===== src/rtl/intercon_xbar_cfg_if.sv =====
// Bus bundle for one crossbar instance: serial config chain, commit control,
// routing tracks in and routed clb pins out.
interface intercon_xbar_cfg_if #(
  parameter int N_IN  = 8,
  parameter int N_OUT = 5
);
  logic              shift_en;
  logic              shift_i;
  logic              shift_o;
  logic              cfg_load;
  logic              cfg_valid;
  logic              cfg_err;
  logic [N_IN-1:0]   trk_in;
  logic [N_OUT-1:0]  pin_out;

  modport master (
    output shift_en, shift_i, cfg_load, trk_in,
    input  shift_o, cfg_valid, cfg_err, pin_out
  );

  modport slave (
    input  shift_en, shift_i, cfg_load, trk_in,
    output shift_o, cfg_valid, cfg_err, pin_out
  );
endinterface


===== src/rtl/intercon_xbar_cfg.sv =====
// Programmable crossbar: serially loaded shadow config, atomic commit into the
// active config, per-pin track select with optional output register.
module intercon_xbar_cfg #(
  parameter int N_IN  = 8,
  parameter int N_OUT = 5,
  parameter int SEL_W = 4
) (
  input  logic                  shift_clk,
  input  logic                  shift_rst_n,
  intercon_xbar_cfg_if.slave    bus
);

  localparam int FIELD_W  = SEL_W + 1;
  localparam int CFG_BITS = N_OUT * FIELD_W;
  localparam int CNT_W    = $clog2(CFG_BITS + 2);

  logic [CFG_BITS-1:0] shadow_q, shadow_d;
  logic [CFG_BITS-1:0] active_q, active_d;
  logic [CNT_W-1:0]    cnt_q, cnt_d;
  logic                valid_q, valid_d;
  logic                err_q, err_d;
  logic [N_OUT-1:0]    pin_q, pin_d;

  logic [N_OUT-1:0]    mux_raw;
  logic [N_OUT-1:0]    mux_gated;
  logic [N_OUT-1:0]    reg_mode;
  logic [N_OUT-1:0]    out_sel;

  // A load that is simultaneous with a shift is ignored outright: no commit, no error.
  always_comb begin
    shadow_d = shadow_q;
    active_d = active_q;
    cnt_d    = cnt_q;
    valid_d  = valid_q;
    err_d    = err_q;
    if (bus.shift_en) begin
      shadow_d = {shadow_q[CFG_BITS-2:0], bus.shift_i};
      if (cnt_q != {CNT_W{1'b1}}) cnt_d = cnt_q + CNT_W'(1);
    end else if (bus.cfg_load) begin
      cnt_d = '0;
      if (cnt_q == CNT_W'(CFG_BITS)) begin
        active_d = shadow_q;
        valid_d  = 1'b1;
        err_d    = 1'b0;
      end else begin
        err_d    = 1'b1;
      end
    end
  end

  // sel = 0 and sel > N_IN both fall through to the constant-0 default.
  always_comb begin
    mux_raw  = '0;
    reg_mode = '0;
    for (int j = 0; j < N_OUT; j++) begin
      reg_mode[j] = active_q[j*FIELD_W];
      for (int k = 1; k <= N_IN; k++) begin
        if (active_q[j*FIELD_W+1 +: SEL_W] == SEL_W'(k)) mux_raw[j] = bus.trk_in[k-1];
      end
    end
  end

  assign mux_gated = valid_q ? mux_raw : '0;
  assign pin_d     = mux_gated;

  always_comb begin
    out_sel = '0;
    for (int j = 0; j < N_OUT; j++) begin
      out_sel[j] = reg_mode[j] ? pin_q[j] : mux_gated[j];
    end
  end

  always_ff @(posedge shift_clk or negedge shift_rst_n) begin
    if (!shift_rst_n) begin
      shadow_q <= '0;
      active_q <= '0;
      cnt_q    <= '0;
      valid_q  <= 1'b0;
      err_q    <= 1'b0;
      pin_q    <= '0;
    end else begin
      shadow_q <= shadow_d;
      active_q <= active_d;
      cnt_q    <= cnt_d;
      valid_q  <= valid_d;
      err_q    <= err_d;
      pin_q    <= pin_d;
    end
  end

  assign bus.pin_out   = out_sel & {N_OUT{valid_q}};
  assign bus.shift_o   = shadow_q[CFG_BITS-1];
  assign bus.cfg_valid = valid_q;
  assign bus.cfg_err   = err_q;

endmodule


===== src/flat_wrapper.sv =====
// flat-port wrapper written by rule: the top's interface ports become plain ports
module intercon_xbar_cfg_flat 
#(
  parameter int N_IN  = 8,
  parameter int N_OUT = 5,
  parameter int SEL_W = 4
)
  (shift_clk, shift_rst_n, bus_shift_en, bus_shift_i, bus_cfg_load, bus_trk_in, bus_shift_o, bus_cfg_valid, bus_cfg_err, bus_pin_out);
  intercon_xbar_cfg_if #(.N_IN(N_IN), .N_OUT(N_OUT)) bus_i ();
  input  logic shift_clk;
  input  logic shift_rst_n;
  input wire logic [$bits(bus_i.shift_en)-1:0] bus_shift_en;
  input wire logic [$bits(bus_i.shift_i)-1:0] bus_shift_i;
  input wire logic [$bits(bus_i.cfg_load)-1:0] bus_cfg_load;
  input wire logic [$bits(bus_i.trk_in)-1:0] bus_trk_in;
  output wire logic [$bits(bus_i.shift_o)-1:0] bus_shift_o;
  output wire logic [$bits(bus_i.cfg_valid)-1:0] bus_cfg_valid;
  output wire logic [$bits(bus_i.cfg_err)-1:0] bus_cfg_err;
  output wire logic [$bits(bus_i.pin_out)-1:0] bus_pin_out;
  assign bus_i.shift_en = bus_shift_en;
  assign bus_i.shift_i = bus_shift_i;
  assign bus_i.cfg_load = bus_cfg_load;
  assign bus_i.trk_in = bus_trk_in;
  assign bus_shift_o = bus_i.shift_o;
  assign bus_cfg_valid = bus_i.cfg_valid;
  assign bus_cfg_err = bus_i.cfg_err;
  assign bus_pin_out = bus_i.pin_out;
  intercon_xbar_cfg #(.N_IN(N_IN), .N_OUT(N_OUT), .SEL_W(SEL_W)) u_core (.shift_clk(shift_clk), .shift_rst_n(shift_rst_n), .bus(bus_i));
endmodule

===== config.mk =====
export PLATFORM = asap7
export DESIGN_NAME = intercon_xbar_cfg_flat
export DESIGN_NICKNAME = d
export VERILOG_FILES = /design/src/rtl/intercon_xbar_cfg_if.sv /design/src/rtl/intercon_xbar_cfg.sv /design/src/flat_wrapper.sv
export SDC_FILE = /design/constraint.sdc
export NUM_CORES = 1
export LEC_CHECK = 0
export BUFFER_PORTS_ARGS = -buffer_cell BUFx2_ASAP7_75t_R
export CAP_MARGIN = 25
export CORE_MARGIN = 0.5
export CORE_UTILIZATION = 45
export CORNER = TC
export DETAILED_ROUTE_END_ITERATION = 12
export GPL_TIMING_DRIVEN = 1
export MAX_ROUTING_LAYER = M5
export PLACE_DENSITY_LB_ADDON = 0.3
export SETUP_SLACK_MARGIN = 10.0
export SYNTH_ARGS = -nofsm -noshare
export SYNTH_HDL_FRONTEND = slang
export SYNTH_SLANG_ARGS = --single-unit

===== constraint.sdc =====
# times in ps, capacitances in fF
create_clock -name shift_clk -period 390 [get_ports shift_clk]
set_clock_uncertainty 15 [all_clocks]
set_input_delay 19.5 -clock shift_clk [delete_from_list [all_inputs] [get_ports shift_clk]]
set_output_delay 19.5 -clock shift_clk [all_outputs]
set_load 2 [all_outputs]

Word-level counts from Yosys, hierarchy flattened
Index checks and enable logic that the tools add are counted.

Muxes and demuxes: 50. Equality and inequality tests: 43. Reductions and logical operators: 4. Bitwise logic cells: 2. Add/sub/neg operators: 1.

Operators by type and width (count): $eq 4x3->1 const B (20); $mux 1 (46); $eq 4x2->1 const B (10); $eq 4x1->1 const B (5); $eq 4x4->1 const B (5); $mux 5 (4); $add 5x1->5 const B (1); $and 5x5->5 (1); $eq 5x5->1 const B (1); $ne 5x5->1 const B (1); $reduce_and 2->1 (2); $reduce_and 3->1 (1); $ne 2x1->1 const B (1); $reduce_bool 2->1 (1); $not 1->1 (1).

Input port bits: 13. Word-level logic and storage cells: 106. Register bits after elaboration: 62.

Depth between registers and ports, before layout
Gate-level depths: netlist of the first run.

Depth after elaboration: 12. Mapped depth: 6.

Worst setup path after synthesis of the first run
OpenSTA, ideal clock, no wires.

Path type: register to register. Start point: register u_core.cnt_q[0]. End point: register u_core.active_q[18]. Clock period less this slack: 254.1 ps. Setup time: 18.8 ps. Arrival: 220.3 ps. Stages on the path, launching flop included: 7. Data required time: 356.2 ps. Path slack: 135.9 ps. Cells stage by stage: DFFASRHQNx1 > INVx2 > AND3x1 > AND4x2 > BUFx6f > BUFx12f > OA21x2.

Longest elaborated chain between the ends: 2.

RTL lines: from (decl) (RTL line intercon_xbar_cfg.sv:19) `logic [CNT_W-1:0] cnt_q, cnt_d;`; from (signal assigned) (RTL line intercon_xbar_cfg.sv:84) `cnt_q <= cnt_d;`; $eq 5x5->1 (RTL line intercon_xbar_cfg.sv:41) `if (cnt_q == CNT_W'(CFG_BITS)) begin`; $reduce_and 3->1 (no source line); to (signal assigned) (RTL line intercon_xbar_cfg.sv:83) `active_q <= active_d;`; to (decl) (RTL line intercon_xbar_cfg.sv:18) `logic [CFG_BITS-1:0] active_q, active_d;`.

Every way passes these cells. A chain may end at the register's enable or synchronous reset.

Worst setup path in the final report of the first run
Start point: register u_core.active_q[8]. End point: output bus_pin_out[1].

Longest elaborated chain between the ends: 12. Elaborated cells between the ends (all ways): 19. Classes of those cells: eq/ne: 8; mux: 10; bitwise: 1.

RTL lines: $eq 4x1->1 (RTL line intercon_xbar_cfg.sv:58) `if (active_q[j*FIELD_W+1 +: SEL_W] == SEL_W'(k)) mux_raw[j] = bus.trk_in[k-1];`; $mux 1 (7 in series) (RTL line intercon_xbar_cfg.sv:58); $mux 1 (*) (RTL line intercon_xbar_cfg.sv:58); $mux 5 (*) (RTL line intercon_xbar_cfg.sv:63) `assign mux_gated = valid_q ? mux_raw : '0;`; $mux 1 (*) (RTL line intercon_xbar_cfg.sv:69) `out_sel[j] = reg_mode[j] ? pin_q[j] : mux_gated[j];`; $and 5x5->5 (*) (RTL line intercon_xbar_cfg.sv:91) `assign bus.pin_out = out_sel & {N_OUT{valid_q}};`; to (decl) (RTL line flat_wrapper.sv:19) `output wire logic [$bits(bus_i.pin_out)-1:0] bus_pin_out;`.

Mark *: on every way between the ends. The rest lies on a longest branch, timed or not.

==> results of run 1 <==
## synthesized netlist by cell type
| cell type | instances |
|---|---|
| AOI21x1 | 29 |
| AOI211x1 | 4 |
| TIEHIx1 | 1 |
| OR3x1 | 2 |
| AND4x1 | 10 |
| NOR2x1 | 5 |
| INVx1 | 33 |
| BUFx2 | 8 |
| OR2x2 | 4 |
| NAND2x1 | 38 |
| DFFASRHQNx1 | 62 |
| BUFx12f | 1 |
| OA211x2 | 9 |
| AND2x2 | 38 |
| AND3x1 | 3 |
| OR4x1 | 5 |
| BUFx6f | 1 |
| AO32x1 | 1 |
| INVx2 | 1 |
| AND4x2 | 1 |
| OAI21x1 | 2 |
| OA21x2 | 35 |
| BUFx3 | 2 |
| AO21x1 | 14 |
## cells by family after synthesis
family / after synthesis / share of synthesized area
simple gates: 106 / 0.207
compound gates: 94 / 0.223
flops: 62 / 0.511
buf+inv: 46 / 0.0580
other cells: 1 / 0.000951
## tightest hold or removal path: cells and delay by family
family	cells	cell delay [ps]
buffers and inverters	1	22
AOI/OAI and AO/OA	1	23
and+or+nand+nor	2	39
## layer usage
metal	part of all wire	track usage
M2	0.38	0.195
M3	0.51	0.164
M4	0.082	0.0239
M5	0.022	0.0288
M6	0	-
M7	0	-
## area by class of cell
cell class / count / area, um^2
repair buffers: 35 / 2.67
well taps: 74 / 2.16
flip-flops and latches: 62 / 23.5
inverters: 34 / 1.50
multi-input cells: 200 / 19.8
clock inverters: 1 / 0.0729
tie cells: 62 / 2.71
fillers: 564 / 46.2
clock buffers: 15 / 1.69
## cell usage in the layout (no fill, tap or decap), types with 2 or more instances in the layout
cell type / count
AO21x1: 14
AND3x1: 3
AND2x2: 38
NOR2x1: 5
BUFx8: 2
OR4x1: 5
OAI21x1: 2
BUFx10: 3
BUFx2: 41
AOI21x1: 29
OR3x1: 2
AOI211x1: 4
AND4x1: 10
OA21x2: 35
BUFx3: 3
OR2x2: 4
INVx1: 33
TIEHIx1: 62
OA211x2: 9
DFFASRHQNx1: 62
NAND2x1: 38
## flip-flops by register name (all words and copies together), names as in the netlist
signal / flops
u_core.active_q: 25
u_core.bus.cfg_err: 1
u_core.bus.cfg_valid: 1
u_core.cnt_q: 5
u_core.pin_q: 5
u_core.shadow_q: 25
## worst max-delay path by stage
stage / end / slack, ps / cells after the start
after floorplan: u_core.active_q[18] / 136 / 6
after global placement: bus_pin_out[1] / 119 / 6
after detailed placement: u_core.active_q[21] / 117 / 5
after CTS: bus_pin_out[1] / 43 / 6
after global routing: bus_pin_out[1] / 27 / 6
final: bus_pin_out[1] / 44 / 6
## power groups by stage
| stage | combinational, mW | sequential (mW) | clock [mW] |
|---|---|---|---|
| 2_1_floorplan | 0.0473 | 0.185 | 0 |
| 5_1_grt | 0.0639 | 0.185 | 0.151 |
| 3_3_place_gp | 0.0574 | 0.188 | 0 |
| 6_report | 0.0601 | 0.183 | 0.142 |
| 4_1_cts | 0.0603 | 0.183 | 0.144 |
| 3_5_place_dp | 0.0582 | 0.188 | 0 |
## repair_timing
action,in CTS,in global routing
resized for setup,0,0
hold endpoints to repair,45,0
hold buffers,11,0
==> impl_metrics.prom, run 1 <==
# TYPE chip_impl_metric gauge
chip_impl_metric{name="finish.instance_area",unit="um^2"} 54.1
chip_impl_metric{name="number_of_i_o_pins",unit=""} 21
chip_impl_metric{name="internal_power",unit="mW"} 0.267
chip_impl_metric{name="initial_core_utilization",unit=""} 0.459
chip_impl_metric{name="critical_path_peak_fanout",unit=""} 5
chip_impl_info{name="min_from",value="bus_trk_in[7]"} 1
chip_impl_metric{name="avgRoutedWirePerCell",unit="um"} 1.57
chip_impl_metric{name="dpl.hpwl",unit="um"} 538
chip_impl_metric{name="worst-endpoint-required",unit="ps"} 356
chip_impl_metric{name="area.growth.synth_to_final",unit="%"} 17.6
chip_impl_metric{name="iter_0_drt_violations",unit=""} 73
chip_impl_metric{name="m3_wirelength",unit="um"} 386
chip_impl_metric{name="cp_slowest_stage_delay",unit="ps"} 74
chip_impl_metric{name="worstPathArrival",unit="ps"} 311
chip_impl_metric{name="seqPwrFrac",unit=""} 0.475
chip_impl_metric{name="mappedNetlistArea",unit="um^2"} 46.0
chip_impl_info{name="startpoint_of_the_worst_slack_reg_to_reg_timing_path",value="u_core.cnt_q[0]"} 1
chip_impl_metric{name="dr_total_vias",unit=""} 2988
chip_impl_metric{name="global_route_wire_length_before_repair",unit="mm"} 1.29
chip_impl_metric{name="die_area",unit="um^2"} 123
chip_impl_metric{name="switching_power",unit="mW"} 0.119
chip_impl_metric{name="path_clk_slew",unit="ps"} 32
chip_impl_info{name="critical_path.startpoint",value="u_core.active_q[8]"} 1
chip_impl_metric{name="vias_per_cell",unit=""} 6.19
chip_impl_metric{name="yosysUniqueCellTypes",unit=""} 24
chip_impl_metric{name="m4_length",unit="um"} 62
chip_impl_metric{name="peakVddDrop",unit="mV"} 1.85
chip_impl_metric{name="maximum_number_of_pins_on_one_net_before_global_route_repair",unit=""} 50
chip_impl_metric{name="finalSetupViolCount",unit=""} 0
chip_impl_metric{name="r2r_cells",unit=""} 5
chip_impl_metric{name="nNetsFinal",unit=""} 417
chip_impl_metric{name="cts.sink_count",unit=""} 62
chip_impl_metric{name="synthesis.area_per_instance",unit="um^2"} 0.149
chip_impl_metric{name="final-instance-count-excl-fill",unit=""} 483
chip_impl_metric{name="synth_top_area_frac",unit=""} 0.511
chip_impl_metric{name="detailedRoute.firstPassIterationCount",unit=""} 2
chip_impl_metric{name="timing.slew.headroom",unit=""} 0.461
chip_impl_metric{name="pre_cts_slack",unit="ps"} 117
chip_impl_info{name="worstReg2RegEnd",value="u_core.active_q[23]"} 1
chip_impl_metric{name="post_cts_setup_repair_bufs",unit=""} 0
chip_impl_metric{name="final_period_minus_worst_setup_slack",unit="ps"} 346
chip_impl_metric{name="placement_rows",unit=""} 37
chip_impl_metric{name="crit_buf_inv",unit=""} 2
chip_impl_info{name="root_buffer_master",value="BUFx2"} 1
chip_impl_metric{name="number_of_max_capacitance_violations_reported",unit=""} 0
chip_impl_info{name="worstSetupStartpointType",value="flop"} 1
chip_impl_info{name="cp_top_family",value="compound AO/OA/AOI/OAI gates"} 1
chip_impl_metric{name="sw_frac_of_total",unit=""} 0.308
chip_impl_metric{name="worst-r2r-setup-slack",unit="ps"} 106
chip_impl_info{name="rsz0062_at_grt",value="no"} 1
chip_impl_metric{name="p_total",unit="mW"} 0.386
chip_impl_metric{name="numPortBuffers",unit=""} 20
chip_impl_metric{name="power_density",unit="nW/um^2"} 7130
chip_impl_metric{name="aggregate_routed_wire_length",unit="um"} 758
chip_impl_info{name="cp-end-kind",value="output port"} 1
chip_impl_info{name="outcome",value="complete, no violations"} 1
chip_impl_metric{name="htreeDepth",unit=""} 3
chip_impl_metric{name="ys_warn_count",unit=""} 1
chip_impl_info{name="synthTopCellsByArea",value="DFFASRHQNx1, OA21x2, AOI21x1, AND2x2, NAND2x1"} 1
chip_impl_metric{name="place.gp.congestion",unit=""} 0.591
chip_impl_metric{name="layout-drive-gt1-share",unit=""} 0.340
chip_impl_metric{name="timing_worst_slew_pin_value",unit="ps"} 172
chip_impl_info{name="timing.critical_path.cells",value="INVx1 > AO21x1 > OA211x2 > OR3x1 > AO32x1 > BUFx2"} 1
chip_impl_metric{name="ys_ff_latch",unit=""} 62
chip_impl_metric{name="fmax",unit="MHz"} 2890
chip_impl_metric{name="power.static_leakage",unit="nW"} 39.7
chip_impl_metric{name="design.core.area",unit="um^2"} 100
chip_impl_metric{name="die-width",unit="um"} 11.1
chip_impl_metric{name="globalRouteOverflowTotal",unit=""} 0
chip_impl_metric{name="postPlaceCellArea",unit="um^2"} 51.5
chip_impl_metric{name="m2_length",unit="um"} 290
chip_impl_metric{name="final.setup.tns",unit="ps"} 0
chip_impl_info{name="synthDominantAreaCellType",value="DFFASRHQNx1"} 1
chip_impl_metric{name="insertedDiodeCount",unit=""} 0
chip_impl_info{name="cts_tree",value="done"} 1
chip_impl_metric{name="timing_max_transition_violations_final",unit=""} 0
chip_impl_metric{name="cts-buffers-inserted",unit=""} 9
chip_impl_metric{name="setup_slack",unit="ps"} 44.1
chip_impl_metric{name="grt_pass1_vias",unit=""} 2777
chip_impl_metric{name="layout.core_utilization",unit=""} 0.539
chip_impl_metric{name="fin_hold_ws",unit="ps"} 6.29
chip_impl_info{name="timing.hold.worst.class",value="in -> reg"} 1
chip_impl_metric{name="postSynthCellCount",unit=""} 309
chip_impl_metric{name="yosysSeqAreaShare",unit=""} 0.511
chip_impl_metric{name="timing_hold_violations_final",unit=""} 0
chip_impl_metric{name="die_h",unit="um"} 11.1
chip_impl_info{name="worst_hold_path.endpoint",value="u_core.pin_q[1]"} 1
chip_impl_metric{name="combined_global_route_utilization_of_all_metal_layers",unit=""} 0.109
chip_impl_metric{name="dp_cells",unit=""} 456
chip_impl_metric{name="ctsLongestPathBuffers",unit=""} 2
chip_impl_metric{name="pwr-share-comb",unit=""} 0.156
chip_impl_metric{name="worst_skew_pair.late_latency",unit="ps"} 63
chip_impl_metric{name="drc_errors",unit=""} 0
chip_impl_metric{name="final_min_period_over_clock_period",unit=""} 0.887
chip_impl_metric{name="power.clock.fraction",unit=""} 0.369
chip_impl_info{name="setup.worst_path.class",value="reg -> out"} 1
chip_impl_info{name="worst_path_cell_with_the_longest_stage_delay",value="DFFASRHQNx1"} 1
chip_impl_metric{name="antenna_violating_nets_left",unit=""} 0
chip_impl_metric{name="timing.hold.worst_path_depth",unit=""} 4
(Power assumes the default switching activity.)
==> run 2, diff against run 1 <==
--- a/config.mk
+++ b/config.mk
@@ -13,7 +13,7 @@
 export DETAILED_ROUTE_END_ITERATION = 12
 export GPL_TIMING_DRIVEN = 1
 export MAX_ROUTING_LAYER = M5
-export PLACE_DENSITY_LB_ADDON = 0.3
+export PLACE_DENSITY = 0.73
 export SETUP_SLACK_MARGIN = 10.0
 export SYNTH_ARGS = -nofsm -noshare
 export SYNTH_HDL_FRONTEND = slang
==> run 2 against run 1 <==
Compared with the run above:
- first-iteration DRC count decreased by 12%
- core utilization decreased by 0.31 points
- cell count decreased by 0.21%
- critical endpoint unchanged
- largest power group unchanged
==> impl_metrics.prom, run 2 (same netlist as run 1, synthesis figures left out) <==
# TYPE chip_impl_metric gauge
chip_impl_metric{name="m2_length",unit="um"} 314
chip_impl_info{name="timing.critical_path.cells",value="INVx1 > AO21x1 > OA211x2 > OR3x1 > AO32x1 > BUFx2"} 1
chip_impl_metric{name="global_route_wire_length_before_repair",unit="mm"} 1.28
chip_impl_info{name="cts_tree",value="done"} 1
chip_impl_metric{name="vias_per_cell",unit=""} 6.11
chip_impl_metric{name="number_of_i_o_pins",unit=""} 21
chip_impl_metric{name="switching_power",unit="mW"} 0.118
chip_impl_metric{name="die-width",unit="um"} 11.1
chip_impl_metric{name="area.growth.synth_to_final",unit="%"} 16.9
chip_impl_metric{name="antenna_violating_nets_left",unit=""} 0
chip_impl_metric{name="final_min_period_over_clock_period",unit=""} 0.875
chip_impl_metric{name="power_density",unit="nW/um^2"} 6860
chip_impl_metric{name="nNetsFinal",unit=""} 416
chip_impl_metric{name="path_clk_slew",unit="ps"} 33
chip_impl_info{name="outcome",value="complete, no violations"} 1
chip_impl_metric{name="design.core.area",unit="um^2"} 100
chip_impl_metric{name="finalSetupViolCount",unit=""} 0
chip_impl_metric{name="initial_core_utilization",unit=""} 0.459
chip_impl_metric{name="grt_pass1_vias",unit=""} 2755
chip_impl_metric{name="register_area",unit="um^2"} 23.5
chip_impl_metric{name="m3_wirelength",unit="um"} 368
chip_impl_metric{name="final_period_minus_worst_setup_slack",unit="ps"} 341
chip_impl_metric{name="maximum_number_of_pins_on_one_net_before_global_route_repair",unit=""} 45
chip_impl_metric{name="worst_skew_pair.late_latency",unit="ps"} 63
chip_impl_metric{name="r2r_cells",unit=""} 5
chip_impl_metric{name="die_area",unit="um^2"} 123
chip_impl_metric{name="pwr-share-comb",unit=""} 0.162
chip_impl_metric{name="drc_errors",unit=""} 0
chip_impl_metric{name="final.setup.tns",unit="ps"} 0
chip_impl_metric{name="die_h",unit="um"} 11.1
chip_impl_info{name="worst_path_cell_with_the_longest_stage_delay",value="DFFASRHQNx1"} 1
chip_impl_metric{name="sw_frac_of_total",unit=""} 0.320
chip_impl_info{name="rsz0062_at_grt",value="no"} 1
chip_impl_metric{name="numPortBuffers",unit=""} 20
chip_impl_info{name="timing.hold.worst.class",value="in -> async"} 1
chip_impl_metric{name="critical_path_peak_fanout",unit=""} 5
chip_impl_metric{name="power.clock.fraction",unit=""} 0.341
chip_impl_metric{name="combined_global_route_utilization_of_all_metal_layers",unit=""} 0.106
chip_impl_metric{name="timing_max_transition_violations_final",unit=""} 0
chip_impl_metric{name="place.gp.congestion",unit=""} 0.529
chip_impl_metric{name="avgRoutedWirePerCell",unit="um"} 1.56
chip_impl_metric{name="cp_slowest_stage_delay",unit="ps"} 74
chip_impl_metric{name="insertedDiodeCount",unit=""} 0
chip_impl_metric{name="crit_buf_inv",unit=""} 2
chip_impl_info{name="cp_top_family",value="compound AO/OA/AOI/OAI gates"} 1
chip_impl_metric{name="area_of_combinational_cells_with_multiple_inputs",unit="um^2"} 19.8
chip_impl_metric{name="worst-endpoint-required",unit="ps"} 356
chip_impl_metric{name="cts-buffers-inserted",unit=""} 9
chip_impl_metric{name="fmax",unit="MHz"} 2930
chip_impl_metric{name="dpl.hpwl",unit="um"} 545
chip_impl_info{name="reg_top3",value="u_core.active_q (25), u_core.shadow_q (25)"} 1
chip_impl_metric{name="cp_num_cells",unit=""} 6
chip_impl_metric{name="dr_total_vias",unit=""} 2945
chip_impl_metric{name="m4_length",unit="um"} 52
chip_impl_info{name="critPathCapture",value="bus_pin_out[1]"} 1
chip_impl_metric{name="globalRouteOverflowTotal",unit=""} 0
chip_impl_metric{name="cts.sink_count",unit=""} 62
chip_impl_metric{name="layout-drive-gt1-share",unit=""} 0.338
chip_impl_metric{name="number_of_max_capacitance_violations_reported",unit=""} 0
chip_impl_metric{name="fill_cells",unit=""} 544
chip_impl_metric{name="worstPathArrival",unit="ps"} 307
chip_impl_metric{name="iter_0_drt_violations",unit=""} 64
chip_impl_info{name="setup.worst_path.class",value="reg -> out"} 1
chip_impl_info{name="root_buffer_master",value="BUFx2"} 1
chip_impl_info{name="startpoint_of_the_worst_slack_reg_to_reg_timing_path",value="u_core.cnt_q[4]"} 1
chip_impl_metric{name="htreeDepth",unit=""} 3
chip_impl_metric{name="timing.slew.headroom",unit=""} 0.380
chip_impl_metric{name="internal_power",unit="mW"} 0.251
chip_impl_info{name="critical_path.startpoint",value="u_core.active_q[8]"} 1
chip_impl_info{name="worstSetupStartpointType",value="flop"} 1
chip_impl_metric{name="timing_worst_slew_pin_value",unit="ps"} 198
chip_impl_metric{name="power.static_leakage",unit="nW"} 39.3
chip_impl_metric{name="peakVddDrop",unit="mV"} 1.86
chip_impl_metric{name="postCtsResizedCells",unit=""} 0
chip_impl_metric{name="detailedRoute.firstPassIterationCount",unit=""} 3
chip_impl_metric{name="worst-r2r-setup-slack",unit="ps"} 117
chip_impl_info{name="cp-end-kind",value="output port"} 1
chip_impl_info{name="worstReg2RegEnd",value="u_core.active_q[20]"} 1
chip_impl_info{name="top_library_cells_by_usage_in_the_layout_fill_and_taps_aside",value="DFFASRHQNx1, TIEHIx1, BUFx2"} 1
chip_impl_metric{name="timing_hold_violations_final",unit=""} 0
chip_impl_metric{name="ctsLongestPathBuffers",unit=""} 2
chip_impl_metric{name="placement_rows",unit=""} 37
chip_impl_metric{name="aggregate_routed_wire_length",unit="um"} 752
chip_impl_metric{name="p_total",unit="mW"} 0.369
chip_impl_metric{name="seqPwrFrac",unit=""} 0.497
## run 2: power by group through the flow
stage | logic [mW] | registers (mW) | clock network, mW
after detailed placement | 0.0579 | 0.189 | 0
after global routing | 0.0635 | 0.185 | 0.134
after global placement | 0.0572 | 0.188 | 0
after CTS | 0.0598 | 0.184 | 0.127
after floorplan | 0.0473 | 0.185 | 0
final | 0.0597 | 0.183 | 0.126
## run 2: worst min-delay path, cell delays in order
cell	delay (ps)
BUFx2	13
BUFx2	15
BUFx2	15
BUFx2	17
BUFx3	34
## run 2: metal layers
layer / GRT usage / vias to the layer above / part of all wire
M3: 0.156 / 123 / 0.49
M4: 0.0206 / 18 / 0.069
M5: 0.0277 / 0 / 0.021
M1: - / 1155 / -
M6: - / 0 / 0
M2: 0.198 / 1649 / 0.42
M7: - / - / 0
## run 2: cell type report
| cell class | count | area share |
|---|---|---|
| clock buffers | 14 | 0.0257 |
| clock inverters | 2 | 0.00271 |
| inverters | 34 | 0.0279 |
| multi-input cells | 200 | 0.368 |
| flip-flops and latches | 62 | 0.437 |
| well taps | 74 | 0.0401 |
| tie cells | 62 | 0.0504 |
| repair buffers | 34 | 0.0482 |
## run 2: how the worst min path moves through the flow
stage                                     to          from  cells past startpoint
final                        u_core.cnt_q[0]   shift_rst_n                      5
after global routing         u_core.cnt_q[0]   shift_rst_n                      5
after CTS                    u_core.cnt_q[4]  bus_cfg_load                      5
after detailed placement  u_core.shadow_q[0]   bus_shift_i                      2
after global placement    u_core.shadow_q[0]   bus_shift_i                      2
after floorplan           u_core.active_q[0]   shift_rst_n                      0
## run 2: what timing repair did
item	CTS	global route
hold endpoints to repair	51	0
setup buffers	0	0
hold buffers	10	0
## run 2: through the flow
step	instance area (um^2)	utilization	cells	setup slack [ps]	hold WS, ps
4_1_cts	53.8	0.536	482	46.3	1.81
5_1_grt	53.8	0.536	482	34.0	0.0785
3_3_place_gp	51.5	0.514	456	112	32.0
6_report	53.8	0.536	482	48.8	2.69
3_5_place_dp	51.5	0.514	456	110	31.7
2_1_floorplan	48.7	-	370	136	-16.7
==> run 3, diff against run 2 <==
--- a/config.mk
+++ b/config.mk
@@ -10,10 +10,11 @@
 export CORE_MARGIN = 0.5
 export CORE_UTILIZATION = 45
 export CORNER = TC
+export CTS_BUF_LIST = BUFx4_ASAP7_75t_R BUFx8_ASAP7_75t_R
 export DETAILED_ROUTE_END_ITERATION = 12
 export GPL_TIMING_DRIVEN = 1
 export MAX_ROUTING_LAYER = M5
-export PLACE_DENSITY = 0.73
+export PLACE_DENSITY = 0.76
 export SETUP_SLACK_MARGIN = 10.0
 export SYNTH_ARGS = -nofsm -noshare
 export SYNTH_HDL_FRONTEND = slang
==> run 3 against run 2 <==
Compared with the run above:
- the run now ends with negative hold slack unresolved
- critical endpoint unchanged
- combinational power about the same
- hold slack worse by 4.0 ps
- sequential cell count unchanged
- global-route usage down 0.059 points
- first-iteration DRC count unchanged
- sequential share of layout area about the same
- cell count down 0.21%
- non-clock buffer count unchanged
==> impl_metrics.prom, run 3 (same netlist as run 1, synthesis figures left out) <==
# TYPE chip_impl_metric gauge
chip_impl_metric{name="aggregate_routed_wire_length",unit="um"} 757
chip_impl_metric{name="nNetsFinal",unit=""} 416
chip_impl_info{name="setup.worst_path.class",value="reg -> out"} 1
chip_impl_metric{name="avgRoutedWirePerCell",unit="um"} 1.57
chip_impl_metric{name="detailedRoute.firstPassIterationCount",unit=""} 3
chip_impl_metric{name="fmax",unit="MHz"} 2940
chip_impl_metric{name="die_area",unit="um^2"} 123
chip_impl_metric{name="postCtsResizedCells",unit=""} 0
chip_impl_metric{name="final-instance-count-excl-fill",unit=""} 481
chip_impl_metric{name="layout.core_utilization",unit=""} 0.536
chip_impl_metric{name="dp_cells",unit=""} 455
chip_impl_metric{name="initial_core_utilization",unit=""} 0.459
chip_impl_metric{name="numPortBuffers",unit=""} 20
chip_impl_metric{name="placement_rows",unit=""} 37
chip_impl_metric{name="worst-r2r-setup-slack",unit="ps"} 104
chip_impl_metric{name="place.gp.congestion",unit=""} 0.563
chip_impl_metric{name="path_clk_slew",unit="ps"} 20
chip_impl_metric{name="timing_max_transition_violations_final",unit=""} 0
chip_impl_metric{name="drc_errors",unit=""} 0
chip_impl_metric{name="power.static_leakage",unit="nW"} 39.2
chip_impl_metric{name="vias_per_cell",unit=""} 6.26
chip_impl_metric{name="finish.instance_area",unit="um^2"} 53.8
chip_impl_metric{name="combined_global_route_utilization_of_all_metal_layers",unit=""} 0.105
chip_impl_info{name="cp-end-kind",value="output port"} 1
chip_impl_metric{name="dr_total_vias",unit=""} 3013
chip_impl_info{name="top_library_cells_by_usage_in_the_layout_fill_and_taps_aside",value="DFFASRHQNx1, TIEHIx1, AND2x2, NAND2x1, OA21x2"} 1
chip_impl_info{name="rsz0062_at_grt",value="no"} 1
chip_impl_metric{name="maximum_number_of_pins_on_one_net_before_global_route_repair",unit=""} 50
chip_impl_metric{name="die-width",unit="um"} 11.1
chip_impl_metric{name="htreeDepth",unit=""} 3
chip_impl_info{name="worstReg2RegEnd",value="u_core.active_q[23]"} 1
chip_impl_metric{name="peakVddDrop",unit="mV"} 2.16
chip_impl_metric{name="r2r_cells",unit=""} 5
chip_impl_metric{name="fin_hold_ws",unit="ps"} -1.35
chip_impl_metric{name="worst_skew_pair.late_latency",unit="ps"} 62
chip_impl_metric{name="timing.slew.headroom",unit=""} 0.395
chip_impl_metric{name="worst-endpoint-required",unit="ps"} 356
chip_impl_metric{name="number_of_i_o_pins",unit=""} 21
chip_impl_metric{name="final.setup.tns",unit="ps"} 0
chip_impl_metric{name="finalSetupViolCount",unit=""} 0
chip_impl_metric{name="die_h",unit="um"} 11.1
chip_impl_metric{name="globalRouteOverflowTotal",unit=""} 0
chip_impl_metric{name="cts.sink_count",unit=""} 62
chip_impl_metric{name="postPlaceCellArea",unit="um^2"} 51.5
chip_impl_metric{name="timing_hold_violations_final",unit=""} 1
chip_impl_metric{name="number_of_max_capacitance_violations_reported",unit=""} 0
chip_impl_metric{name="iter_0_drt_violations",unit=""} 64
chip_impl_metric{name="area.growth.synth_to_final",unit="%"} 16.9
chip_impl_metric{name="power_density",unit="nW/um^2"} 6930
chip_impl_info{name="root_buffer_master",value="BUFx4"} 1
chip_impl_metric{name="design.core.area",unit="um^2"} 100
chip_impl_metric{name="insertedDiodeCount",unit=""} 0
chip_impl_metric{name="worstPathArrival",unit="ps"} 306
chip_impl_metric{name="ctsLongestPathBuffers",unit=""} 2
chip_impl_metric{name="global_route_wire_length_before_repair",unit="mm"} 1.26
chip_impl_metric{name="antenna_violating_nets_left",unit=""} 0
chip_impl_metric{name="dpl.hpwl",unit="um"} 533
chip_impl_metric{name="final_min_period_over_clock_period",unit=""} 0.873
chip_impl_metric{name="cts-buffers-inserted",unit=""} 9
chip_impl_info{name="failed_checks",value="negative hold slack"} 1
chip_impl_info{name="reg_top3",value="u_core.active_q (25), u_core.shadow_q (25)"} 1
chip_impl_info{name="timing.hold.worst.class",value="in -> async"} 1
chip_impl_metric{name="grt_pass1_vias",unit=""} 2751
chip_impl_info{name="outcome",value="finished with violations"} 1
chip_impl_info{name="startpoint_of_the_worst_slack_reg_to_reg_timing_path",value="u_core.cnt_q[0]"} 1
chip_impl_metric{name="timing_worst_slew_pin_value",unit="ps"} 194
chip_impl_metric{name="critical_path_peak_fanout",unit=""} 5
chip_impl_metric{name="final_period_minus_worst_setup_slack",unit="ps"} 340
chip_impl_metric{name="layout-drive-gt1-share",unit=""} 0.337
chip_impl_info{name="worstSetupStartpointType",value="flop"} 1
chip_impl_info{name="cts_tree",value="done"} 1
run 3: cell count changes in the layout (fill, tap and decap cells not counted), sizes merged:
cell / delta
BUF: -3
INV: +2
run 3: worst max path at each step:
| stage | from | endpoint | slack [ps] | depth (start not counted) |
|---|---|---|---|---|
| floorplan | u_core.cnt_q[0] | u_core.active_q[18] | 136 | 6 |
| global placement | bus_shift_en | u_core.active_q[20] | 103 | 6 |
| detailed placement | bus_shift_en | u_core.active_q[15] | 101 | 6 |
| CTS | u_core.active_q[8] | bus_pin_out[1] | 49 | 6 |
| global route | u_core.active_q[8] | bus_pin_out[1] | 39 | 6 |
| finish | u_core.active_q[8] | bus_pin_out[1] | 50 | 6 |
run 3: per-stage QoR:
step                setup WS [ps]  power (mW)
floorplan                     136       0.232
global placement              103       0.245
detailed placement            101       0.246
CTS                          49.2       0.374
global route                 39.5       0.386
finish                       49.6       0.373
run 3: layout make-up:
cell class / count / area (um^2)
Clock buffer: 11 / 1.27
Sequential cell: 62 / 23.5
Clock inverter: 4 / 0.262
Timing Repair Buffer: 34 / 2.58
Multi-Input combinational cell: 200 / 19.8
Inverter: 34 / 1.50
Fill cell: 519 / 46.6
Tap cell: 74 / 2.16
Tie cell: 62 / 2.71
run 3: critical path, cell delays in order, from the launching register on:
cell and delay, ps:
DFFASRHQNx1 71, INVx1 26, AO21x1 27, OA211x2 35, OR3x1 31, AO32x1 32
BUFx2 22
run 3: what timing repair did:
action	in CTS	in global routing
hold buffers	11	0
hold endpoints to repair	48	0
setup buffers	0	0
run 3: report_power, final:
part | switching (mW) | total [mW] | internal [mW] | leakage, nW
registers | 0.0215 | 0.184 | 0.163 | 10.5
clock network | 0.0670 | 0.129 | 0.0617 | 1.81
logic | 0.0308 | 0.0599 | 0.0290 | 26.9
total | 0.119 | 0.373 | 0.253 | 39.2
run 3: metal layers:
layer,vias up,part of all wire,wire (um),GRT usage
M1,1154,-,-,-
M2,1695,0.40,303,0.195
M3,142,0.50,380,0.158
M4,22,0.075,57,0.0229
M5,0,0.020,15,0.0237
M6,0,0,0,-
M7,-,0,0,-
